===== src/rtl/vs_acc_fsm.sv =====
// Serial hex accumulator: parses "+/-<hex>CR LF" frames, updates ACC and streams a ROM message.
// Optional clear command ('C' CR LF) is enabled by defining VS_CLEAR_CMD_EN.
module vs_acc_fsm #(
   parameter int unsigned OP_DIGITS  = 7,
   parameter int unsigned ACC_DIGITS = 21,
   parameter int unsigned ADDR_W     = 7
) (
   input  logic              CLK,
   input  logic              RST,
   input  logic              RX_DATA_EN,
   input  logic [9:0]        RX_DATA_R,
   output logic              TX_RDY_T,
   output logic [7:0]        TX_DATA_T,
   input  logic              TX_RDY_R,
   output logic [ADDR_W-1:0] ADDR,
   input  logic [7:0]        DATA
);

   localparam int unsigned ACC_W = 4 * ACC_DIGITS;
   localparam int unsigned OP_W  = 4 * OP_DIGITS;
   localparam int unsigned CNT_W = 4;
   localparam int unsigned DIG_W = 5;

   localparam logic [7:0] CH_PLUS  = 8'h2B;
   localparam logic [7:0] CH_MINUS = 8'h2D;
   localparam logic [7:0] CH_CR    = 8'h0D;
   localparam logic [7:0] CH_LF    = 8'h0A;

   typedef enum logic [3:0] {
      IDLE = 4'd0,
      RDT  = 4'd1,
      RCR  = 4'd2,
      RLF  = 4'd3,
      TLD  = 4'd4,
      TMSG = 4'd5,
      TDT  = 4'd6,
      TCR  = 4'd7,
      TLF  = 4'd8
   } state_e;

   state_e              state_q, state_d;
   logic [ACC_W-1:0]    acc_q, acc_d;
   logic [OP_W-1:0]     opnd_q, opnd_d;
   logic [CNT_W-1:0]    cnt_q, cnt_d;
   logic                res_q, res_d;
   logic                sub_q, sub_d;
   logic                clr_q, clr_d;
   logic [ADDR_W-1:0]   addr_q, addr_d;
   logic [ADDR_W-1:0]   end_q, end_d;
   logic [DIG_W-1:0]    dig_q, dig_d;
   logic                tx_rdy_q, tx_rdy_d;
   logic [7:0]          tx_data_q, tx_data_d;

   // {valid, value} for an ASCII hex digit of either case
   function automatic logic [4:0] hex_dec(input logic [7:0] b);
      logic [4:0] r;
      r = '0;
      if (b >= 8'h30 && b <= 8'h39)      r = {1'b1, 4'(b - 8'h30)};
      else if (b >= 8'h41 && b <= 8'h46) r = {1'b1, 4'(b - 8'h37)};
      else if (b >= 8'h61 && b <= 8'h66) r = {1'b1, 4'(b - 8'h57)};
      return r;
   endfunction

   function automatic logic [7:0] hex_chr(input logic [3:0] n);
      return (n < 4'd10) ? (8'h30 + {4'h0, n}) : (8'h37 + {4'h0, n});
   endfunction

   logic [7:0]       rx_byte;
   logic [1:0]       rx_flags;
   logic [4:0]       hx;
   logic             err;
   logic [3:0]       nib;
   logic [DIG_W+1:0] sh;

   assign rx_byte  = RX_DATA_R[7:0];
   assign rx_flags = RX_DATA_R[9:8];

   always_comb begin
      state_d   = state_q;
      acc_d     = acc_q;
      opnd_d    = opnd_q;
      cnt_d     = cnt_q;
      res_d     = res_q;
      sub_d     = sub_q;
      clr_d     = clr_q;
      addr_d    = addr_q;
      end_d     = end_q;
      dig_d     = dig_q;
      tx_rdy_d  = tx_rdy_q;
      tx_data_d = tx_data_q;
      hx        = hex_dec(rx_byte);
      err       = 1'b0;
      nib       = '0;
      sh        = '0;

      case (state_q)
         IDLE: if (RX_DATA_EN) begin
            if (rx_flags != 2'b00) err = 1'b1;
            else if (rx_byte == CH_PLUS || rx_byte == CH_MINUS) begin
               sub_d   = (rx_byte == CH_MINUS);
               clr_d   = 1'b0;
               opnd_d  = '0;
               cnt_d   = '0;
               state_d = RDT;
            end
`ifdef VS_CLEAR_CMD_EN
            else if (rx_byte == 8'h43 || rx_byte == 8'h63) begin
               clr_d   = 1'b1;
               opnd_d  = '0;
               cnt_d   = '0;
               state_d = RCR;
            end
`endif
            else err = 1'b1;
         end
         RDT: if (RX_DATA_EN) begin
            if (rx_flags != 2'b00) err = 1'b1;
            else if (hx[4]) begin
               opnd_d = OP_W'({opnd_q, hx[3:0]});
               cnt_d  = cnt_q + CNT_W'(1);
               if (cnt_q + CNT_W'(1) == CNT_W'(OP_DIGITS)) state_d = RCR;
            end
            else if (rx_byte == CH_CR && cnt_q != '0) state_d = RLF;
            else err = 1'b1;
         end
         RCR: if (RX_DATA_EN) begin
            if (rx_flags == 2'b00 && rx_byte == CH_CR) state_d = RLF;
            else err = 1'b1;
         end
         RLF: if (RX_DATA_EN) begin
            if (rx_flags == 2'b00 && rx_byte == CH_LF) begin
               if (clr_q)      acc_d = '0;
               else if (sub_q) acc_d = acc_q - ACC_W'(opnd_q);
               else            acc_d = acc_q + ACC_W'(opnd_q);
               opnd_d  = '0;
               cnt_d   = '0;
               clr_d   = 1'b0;
               res_d   = 1'b1;
               addr_d  = ADDR_W'(8'h00);
               end_d   = ADDR_W'(8'h06);
               state_d = TLD;
            end
            else err = 1'b1;
         end
         TLD: begin
            tx_data_d = DATA;
            tx_rdy_d  = 1'b1;
            addr_d    = addr_q + ADDR_W'(1);
            state_d   = TMSG;
         end
         TMSG: if (TX_RDY_R) begin
            // addr_q already points one past the byte just taken
            if (addr_q == end_q + ADDR_W'(1)) begin
               if (res_q) begin
                  nib       = acc_q[ACC_W-1 -: 4];
                  tx_data_d = hex_chr(nib);
                  dig_d     = DIG_W'(ACC_DIGITS - 1);
                  state_d   = TDT;
               end else begin
                  tx_data_d = CH_CR;
                  state_d   = TCR;
               end
            end else begin
               tx_data_d = DATA;
               addr_d    = addr_q + ADDR_W'(1);
            end
         end
         TDT: if (TX_RDY_R) begin
            if (dig_q == '0) begin
               tx_data_d = CH_CR;
               state_d   = TCR;
            end else begin
               sh        = {dig_q - DIG_W'(1), 2'b00};
               nib       = 4'(acc_q >> sh);
               tx_data_d = hex_chr(nib);
               dig_d     = dig_q - DIG_W'(1);
            end
         end
         TCR: if (TX_RDY_R) begin
            tx_data_d = CH_LF;
            state_d   = TLF;
         end
         TLF: if (TX_RDY_R) begin
            tx_rdy_d = 1'b0;
            state_d  = IDLE;
         end
         default: state_d = IDLE;
      endcase

      // Any receive error drops the partial frame and selects a message by the flag bits
      if (err) begin
         opnd_d  = '0;
         cnt_d   = '0;
         clr_d   = 1'b0;
         res_d   = 1'b0;
         state_d = TLD;
         case (rx_flags)
            2'b01:   begin addr_d = ADDR_W'(8'h18); end_d = ADDR_W'(8'h23); end
            2'b10:   begin addr_d = ADDR_W'(8'h24); end_d = ADDR_W'(8'h2F); end
            2'b11:   begin addr_d = ADDR_W'(8'h30); end_d = ADDR_W'(8'h46); end
            default: begin addr_d = ADDR_W'(8'h07); end_d = ADDR_W'(8'h17); end
         endcase
      end
   end

   always_ff @(posedge CLK) begin
      if (RST) begin
         state_q   <= IDLE;
         acc_q     <= '0;
         opnd_q    <= '0;
         cnt_q     <= '0;
         res_q     <= 1'b0;
         sub_q     <= 1'b0;
         clr_q     <= 1'b0;
         addr_q    <= '0;
         end_q     <= '0;
         dig_q     <= '0;
         tx_rdy_q  <= 1'b0;
         tx_data_q <= 8'h00;
      end else begin
         state_q   <= state_d;
         acc_q     <= acc_d;
         opnd_q    <= opnd_d;
         cnt_q     <= cnt_d;
         res_q     <= res_d;
         sub_q     <= sub_d;
         clr_q     <= clr_d;
         addr_q    <= addr_d;
         end_q     <= end_d;
         dig_q     <= dig_d;
         tx_rdy_q  <= tx_rdy_d;
         tx_data_q <= tx_data_d;
      end
   end

   assign TX_RDY_T  = tx_rdy_q;
   assign TX_DATA_T = tx_data_q;
   assign ADDR      = addr_q;

endmodule


===== config.mk =====
export PLATFORM = ihp-sg13g2
export DESIGN_NAME = vs_acc_fsm
export DESIGN_NICKNAME = d
export VERILOG_FILES = /design/src/rtl/vs_acc_fsm.sv
export SDC_FILE = /design/constraint.sdc
export NUM_CORES = 1
export LEC_CHECK = 0
export ABC_AREA = 0
export ABC_CLOCK_PERIOD_IN_PS = 7900
export BUFFER_PORTS_ARGS = -buffer_cell sg13g2_buf_1
export CORE_AREA = 20 20 221 224
export CTS_BUF_LIST = sg13g2_buf_8
export DETAILED_ROUTE_END_ITERATION = 8
export DIE_AREA = 0 0 241 244
export PLACE_DENSITY_LB_ADDON = 0.1
export SKIP_LAST_GASP = 1
export SYNTH_ARGS = -nofsm -noshare
export SYNTH_HDL_FRONTEND = slang
export SYNTH_SLANG_ARGS = --single-unit

===== constraint.sdc =====
create_clock -name CLK -period 7.9 [get_ports CLK]
set_input_delay 1.58 -clock CLK [delete_from_list [all_inputs] [get_ports CLK]]
set_output_delay 1.58 -clock CLK [all_outputs]
set_load 0.02 [all_outputs]

# Yosys cells after proc, flatten, opt, wreduce, memory -nomap -nowiden
# Index checks and enable logic that the tools add are counted.
# Widths: inputs -> output; s select.
dict set report totals {
  reg_bits 151
  inputBits 22
  output_inout_bits 16
  elab_cells 215
}
dict set report op_classes {
  n_addsub 13
  magnitude_cmp 8
  eq_ne 55
  shift 1
  muxes 91
  bitwise_logic 1
  reduce_logical 33
}
# op n
set op_table {}
lappend op_table {{$mux 28} 8}
lappend op_table {{$mux 84} 2}
lappend op_table {{$mux 4} 26}
lappend op_table {{$mux 7} 13}
lappend op_table {{$add 84x28->84} 1}
lappend op_table {{$pmux 28 s3} 1}
lappend op_table {{$shr 84x7->4} 1}
lappend op_table {{$sub 84x28->84} 1}
lappend op_table {{$ne 3x3->1 const B} 18}
lappend op_table {{$pmux 7 s3} 2}
lappend op_table {{$mux 5} 8}
lappend op_table {{$ne 2x2->1 const B} 18}
lappend op_table {{$pmux 4 s9} 1}
lappend op_table {{$reduce_and 17->1} 2}
lappend op_table {{$mux 8} 4}
lappend op_table {{$pmux 8 s4} 1}
lappend op_table {{$add 6x4->7 const A} 4}
lappend op_table {{$eq 4x3->1 const B} 5}
lappend op_table {{$mux 1} 18}
lappend op_table {{$pmux 6 s3} 1}
lappend op_table {{$eq 8x4->1 const B} 2}
lappend op_table {{$eq 8x6->1 const B} 2}
lappend op_table {{$ge 8x7->1 const B} 2}
lappend op_table {{$le 8x7->1 const B} 2}
lappend op_table {{36 further kinds} 59}

# Logic depth before layout (Yosys ltp)
# Gate-level depths: netlist of the first run.
dict set report logic_depth {
  ltp_word 11
  ltp_mapped 24
  ltp_nobuf 16
}

# Least setup slack after synthesis of the first run
# OpenSTA, ideal clock, no wires.
dict set report synth_timing {
  path_kind {input -> register}
  startpoint {input RX_DATA_R[9]}
  endpoint {register acc_q[83]}
  setup_ns 0.122
  t_arrival_ns 3.332
  required_time_ns 7.778
  path_slack_ns 4.445
  path_stages 16
  path_buffers 6
  cell_sequence {buf_1 or2_1 buf_1 nor3_1 and4_1 buf_1 nand4_1 buf_1 buf_1 nor2_1 buf_1 nand4_1 or3_1 mux2_1 xor2_1 nor2_1}
}
dict set report synth_between {
  elab_chain_len 3
}
# item line_no
set synth_lines {}
lappend synth_lines {{start, declared} 11} ;# input logic [9:0] RX_DATA_R,
lappend synth_lines {{$logic_not 2->1} 131} ;# if (rx_flags == 2'b00 && rx_byte == CH_LF) begin
lappend synth_lines {{$logic_and 1x1->1} 131}
lappend synth_lines {{$reduce_and 3->1 (no source line)} -}
lappend synth_lines {{end signal, assigned} 209} ;# acc_q <= '0;
lappend synth_lines {{end signal, assigned} 222} ;# acc_q <= acc_d;
lappend synth_lines {{end, declared} 42} ;# logic [ACC_W-1:0] acc_q, acc_d;
# Every way passes these cells.
# A chain may end at the register's enable or synchronous reset.

# Worst setup path in the final report of the first run
dict set report layout_timing {
  startpoint {input RX_DATA_R[7]}
  endpoint {register acc_q[77]}
}
dict set report layout_between {
  elab_chain_len 3
}
# item line_no
set layout_lines {}
lappend layout_lines {{$eq 8x4->1} 131}
lappend layout_lines {{$logic_and 1x1->1} 131}
lappend layout_lines {{$reduce_and 3->1 (no source line)} -}
# Every way passes these cells.

==> metrics.txt, run 1 <==
run status finished with violations; failing checks fanout limit; GRT Util Overall 13.2%; share of power burned in registers 55.0%; final worst-path setup slack 3740 ps; cell mode on critical path buf_1; Final Hold Vio Count 0; die height 244 um; Layout area overhead 4.36%; dpl cells 2314; ant diodes 0; post-layout min period 4160 ps; CTS Buf Count 49; fin util 72.7%; dpl cell area 28000 um2; initial antenna violation count 0; leading cell type by number of instances after synthesis nor2_1; Placer Congestion 0.569; Final Slew Violations 0; First-pass DRT Iterations 5; drt wl/cell 24.9 um; WP data required 8080 ps; CP Launch Type input port; Crit. End Element flop; setup_tns 0 ps; number of global-route vias before repair 15229; CTS hold repair buffers 0; RSZ-0062 raised after global routing false; Max VDD drop 1.92 mV; DIE AREA 58800 um2; Port Buffers 37; largest net degree at the start of global routing 17; max frequency 241 MHz; Syn Inst Count 2261; combinational power share 8.1%; warning count from the yosys run 1; CP arrival 4340 ps; post-DR vias/cell 6.68; Total Power 1.95 mW; fillers 2023; Initial Util 69.6%; core area 40200 um2; ys flop type dfrbpq_1; Yosys cell types 39; Rel. slew slack 70.0%; Largest stage delay, worst path 560 ps; Final Non-Filler Cells 2373; final instance area 29200 um2; top cells by count, synth nor2_1 (288), buf_1 (247), nand2_1 (179); period utilization 52.6%; CP cell instances buf_1 > nor3_1 > nor2b_1 > and4_1 > nand4_1 > buf_1 > nor2_1 > buf_1 > nand4_1 > nor4_1 > a22oi_1 > xor2_1 > nor2_1; flops & latches, synth 150; Crit Path Max Fanout 8; switching share of power 19.6%; Hold Path Class reg2reg; routed wire length 59.0 mm; 1st-iter DRT viols 1379; CTS tree built; Reg clk slew, reported paths 30 ps; Pleak 814 nW; setup-violating endpoint count in the final report 0; Area contributors post-synth dfrbpq_1 (26%), nor2_1 (7.5%), xnor2_1 (6.8%); gr ovfl total 0; critical path's slowest cell nand4_1; via count 15853; first-pass GRT wire length 95.4 mm; row cnt 53; PwrDens 66.7 nW/um2; Post-Syn Area per Cell 12.4 um2; number of max-cap violations 0; Antenna Nets Post-Route 0; max-fanout violation count 1; Resized cells post-CTS 0; latest clock arrival within the worst-skew pair 310 ps; Tap Count 0; share of cells above drive strength 1 2.95%; Fin Clk Skew 10.4 ps; Die X 241 um; drc violations 0; Clk network pwr share 36.9%; CTS Buffer Depth 3; worst-margin pin slew 753 ps; Yosys top cell area share 26.3%; H-Tree Depth 5; Ports 38; Hold WS 297 ps; Nets 2387; clock sinks 150; post-synthesis sequential area ratio 26.3%; postcts setup bufs 0; DP HPWL 46.4 mm; crit path kind in2reg; leading area contributor after synthesis dfrbpq_1; cell area after synthesis 28000 um2; CTS Root Cell buf_8; pre-CTS setup slack 3530 ps; internal power 1.56 mW; sw power 0.382 mW
## state kept, by name, indices dropped and copies added, names as in the netlist
signal,count
ADDR,7
TX_DATA_T,8
TX_RDY_T,1
acc_q,84
cnt_q,4
dig_q,5
end_q,7
opnd_q,28
res_q,1
state_q,4
sub_q,1
## power groups by stage
stage          registers, mW  logic [mW]  clock network (mW)
2_1_floorplan           1.08       0.109                   0
5_1_grt                 1.07       0.174               0.759
4_1_cts                 1.07       0.154               0.720
3_5_place_dp            1.08       0.153                   0
3_3_place_gp            1.08       0.149                   0
6_report                1.07       0.158               0.718
## per-layer routing
metal   track usage, %  up-vias  wire length, um
Metal5               0        -               67
Metal4           0.241       13             4200
Metal3            21.2      756            26800
Metal2            32.9     7188            28000
Metal1               -     7896                -
## cell usage in the layout, fill, tap and decap left out, drive strengths merged
cell    count
a21o       34
a21oi     177
a221oi     37
a22oi      62
and2       40
and3       15
and4       16
buf       266
dfrbpq    150
inv        88
mux2       44
mux4       13
nand2     182
nand2b     45
nand3     117
nand3b     15
nand4      43
nor2      291
nor2b      33
nor3      102
nor4       51
o21ai     151
or2        38
or3        21
or4        21
tiehi     150
xnor2     131
xor2       40
## cell type report
type / count / area (um2) / area share, %
multi-input combinational: 1719 / 17600 / 60.1
sequential: 150 / 7350 / 25.2
timing repair buffer: 217 / 1570 / 5.39
clock buffer: 49 / 1160 / 3.96
tie: 150 / 1090 / 3.73
inverter: 78 / 426 / 1.46
clock inverter: 10 / 54.4 / 0.186
## critical path, delay by kind of cell
| kind | cells | cell delay [ps] |
|---|---|---|
| AND/OR/NAND/NOR | 8 | 1960 |
| buffers and inverters | 3 | 540 |
| XOR/XNOR | 1 | 130 |
| AO/OA/AOI/OAI | 1 | 130 |
## final timing paths
| check | depth (start not counted) | start | slack, ps | to |
|---|---|---|---|---|
| max reg2reg | 16 | opnd_q[4] | 3790 | acc_q[82] |
| max | 13 | RX_DATA_R[7] | 3740 | acc_q[77] |
| min | 2 | TX_DATA_T[7] | 300 | TX_DATA_T[7] |
| min reg2reg | 2 | TX_DATA_T[7] | 300 | TX_DATA_T[7] |
## cell families after synthesis
group	count (synthesis)	synth area share (%)
buffers and inverters	391	11.0
other	1	0.0259
flip-flops	150	26.3
multiplexers	57	4.62
XOR/XNOR	171	8.87
AO/OA/AOI/OAI	461	16.6
AND/OR/NAND/NOR	1030	32.7
Power figures use the tool's default switching activity.
==> run 2: changes to the inputs <==
--- a/config.mk
+++ b/config.mk
@@ -6,12 +6,12 @@
 export NUM_CORES = 1
 export LEC_CHECK = 0
 export ABC_AREA = 0
-export ABC_CLOCK_PERIOD_IN_PS = 7900
+export ABC_CLOCK_PERIOD_IN_PS = 4000
 export BUFFER_PORTS_ARGS = -buffer_cell sg13g2_buf_1
-export CORE_AREA = 20 20 221 224
+export CORE_AREA = 20 20 227 230
 export CTS_BUF_LIST = sg13g2_buf_8
 export DETAILED_ROUTE_END_ITERATION = 8
-export DIE_AREA = 0 0 241 244
+export DIE_AREA = 0 0 247 250
 export PLACE_DENSITY_LB_ADDON = 0.1
 export SKIP_LAST_GASP = 1
 export SYNTH_ARGS = -nofsm -noshare
==> constraint.sdc (replaced) <==
create_clock -name CLK -period 4 [get_ports CLK]
set_input_delay 0.8 -clock CLK [delete_from_list [all_inputs] [get_ports CLK]]
set_output_delay 0.8 -clock CLK [all_outputs]
set_load 0.02 [all_outputs]
==> run 2 against run 1 <==
  * The run still ends with fanout limit unresolved
  * Non-clock buffer count is 16 higher
  * Combinational power is 96% higher
  * Via count is 2.0% higher
  * Critical endpoint is now acc_q[83]
  * Flip-flop and latch count unchanged
  * Global-route usage is 0.56 points lower
  * Count of clock-buffer cells in the layout unchanged
==> metrics.txt, run 2 (synthesis gave the netlist of run 1 again) <==
setup_tns 0 ps (unchanged); Tap Count 0 (unchanged); cell mode on critical path o21ai_1 (was buf_1); critical path's slowest cell nor4_1 (was nand4_1); Initial Util 66.4% (was 69.6%); CTS Root Cell buf_8 (unchanged); first-pass GRT wire length 96.3 mm (was 95.4 mm); Port Buffers 37 (unchanged); drt wl/cell 25.1 um (was 24.9 um); failing checks fanout limit (unchanged); number of global-route vias before repair 15369 (was 15229); final instance area 29300 um2 (was 29200 um2); number of max-cap violations 0 (unchanged); worst-margin pin slew 642 ps (was 753 ps); CTS hold repair buffers 0 (unchanged); drc violations 0 (unchanged); CTS tree built (unchanged); GRT Util Overall 12.7% (was 13.2%); post-DR vias/cell 6.77 (was 6.68); Rel. slew slack 74.4% (was 70.0%); Final Slew Violations 0 (unchanged); max frequency 274 MHz; Largest stage delay, worst path 380 ps (was 560 ps); max reg flops 84 (unchanged); CP cell instances nor4_1 > nand4_1 > nand2_1 > xnor2_1 > a221oi_1 > nand4_1 > o21ai_1 > a221oi_1 > o21ai_1 > nand3_1 > a21oi_2 > o21ai_1 > a21oi_2 > mux2_1 > xor2_1 > nor2_1 (was buf_1 > nor3_1 > nor2b_1 > and4_1 > nand4_1 > buf_1 > nor2_1 > buf_1 > nand4_1 > nor4_1 > a22oi_1 > xor2_1 > nor2_1); CTS Buf Count 49 (unchanged); routed wire length 60.0 mm (was 59.0 mm); CTS Buffer Depth 3 (unchanged); Resized cells post-CTS 0 (unchanged); crit path kind reg2reg (was in2reg); Antenna Nets Post-Route 0 (unchanged); max-fanout violation count 1 (unchanged); PwrDens 131 nW/um2 (was 66.7 nW/um2); CP arrival 3830 ps (was 4340 ps); Layout area overhead 4.78% (was 4.36%); core area 42100 um2 (was 40200 um2); Fin Clk Skew 8.00 ps (was 10.4 ps); postcts setup bufs 0 (unchanged); crit-path leading delay family compound AO/OA/AOI/OAI gates (was simple AND/OR/NAND/NOR gates); CP Launch Type flop (was input port); WP data required 4180 ps (was 8080 ps); share of cells above drive strength 1 2.93% (was 2.95%); row cnt 54 (was 53); Crit. End Element flop (unchanged); run status finished with violations (unchanged); ant diodes 0 (unchanged); Ports 38 (unchanged); RSZ-0062 raised after global routing false (unchanged); clock sinks 150 (unchanged); Die X 247 um (was 241 um); via count 16174 (was 15853); initial antenna violation count 0 (unchanged); commonest non-fill, non-tap cell in the layout nor2_1 (unchanged); die height 250 um (was 244 um); dpl cell area 28100 um2 (was 28000 um2); largest net degree at the start of global routing 17 (unchanged); period utilization 91.4%; latest clock arrival within the worst-skew pair 310 ps (about the same); Reg clk slew, reported paths 30 ps (about the same); DP HPWL 47.0 mm (was 46.4 mm); Pleak 925 nW (was 814 nW); setup-violating endpoint count in the final report 0 (unchanged); Placer Congestion 0.527 (was 0.569); commonest non-fill, non-tap cells in the layout nor2_1 (288), buf_1 (233), nand2_1 (179) (was nor2_1 (288), buf_1 (217), nand2_1 (179)); First-pass DRT Iterations 5 (unchanged); Nets 2403 (was 2387); DIE AREA 61800 um2 (was 58800 um2); crit path buf inv count 0 (was 3); H-Tree Depth 5 (unchanged); Hold Path Class reg2reg (unchanged); post-layout min period 3650 ps; Max VDD drop 2.64 mV (was 1.92 mV); Crit Path Max Fanout 7 (was 8); 1st-iter DRT viols 1312 (was 1379); Final Hold Vio Count 0 (unchanged); gr ovfl total 0 (unchanged); Largest Register acc_q (unchanged)
-- run 2: worst reg2reg max path: stages (launching register included) --
cell and delay (ps):
dfrbpq_1 220, nor4_1 380, nand4_1 370, nand2_1 160, xnor2_1 140, a221oi_1 150, nand4_1 130, o21ai_1 280
a221oi_1 240, o21ai_1 340, nand3_1 220, a21oi_2 170, o21ai_1 250, a21oi_2 130, mux2_1 190, xor2_1 100
nor2_1 50
-- run 2: routing by layer --
layer,wire length (um),global-route usage [%]
Metal2,28500,31.9
Metal3,26700,19.8
Metal4,4700,0.556
Metal5,66,0
-- run 2: power by group --
group / total [mW] / internal (mW) / switching (mW)
registers: 2.12 / 2.09 / 0.0253
logic: 0.309 / 0.0953 / 0.213
clock network: 1.42 / 0.904 / 0.511
-- run 2: path summary, 6_finish.rpt --
kind | startpoint | endpoint | slack (ps) | cells past startpoint
max reg2reg | opnd_q[5] | acc_q[83] | 350 | 16
min reg2reg | TX_DATA_T[7] | TX_DATA_T[7] | 310 | 2
min | TX_DATA_T[7] | TX_DATA_T[7] | 310 | 2
max | opnd_q[5] | acc_q[83] | 350 | 16
-- run 2: area by class of cell --
cell class              instances  area [um2]
repair buffers                233        1690
clock buffers                  49        1160
tie cells                     150        1090
fillers                      2183       12800
inverters                      78         426
multi-input cells            1719       17600
flip-flops and latches        150        7350
clock inverters                10        54.4
-- run 2: per-stage QoR --
stage	worst slack, ps	utilization, %	hold slack (ps)	cells	total power, mW
final	346	69.6	306	2389	3.84
after detailed placement	439	66.7	298	2330	2.43
after CTS	418	69.6	306	2389	3.85
after global routing	52.1	69.6	325	2389	3.96
after global placement	537	66.7	293	2330	2.43
after floorplan	1130	-	292	2410	2.35
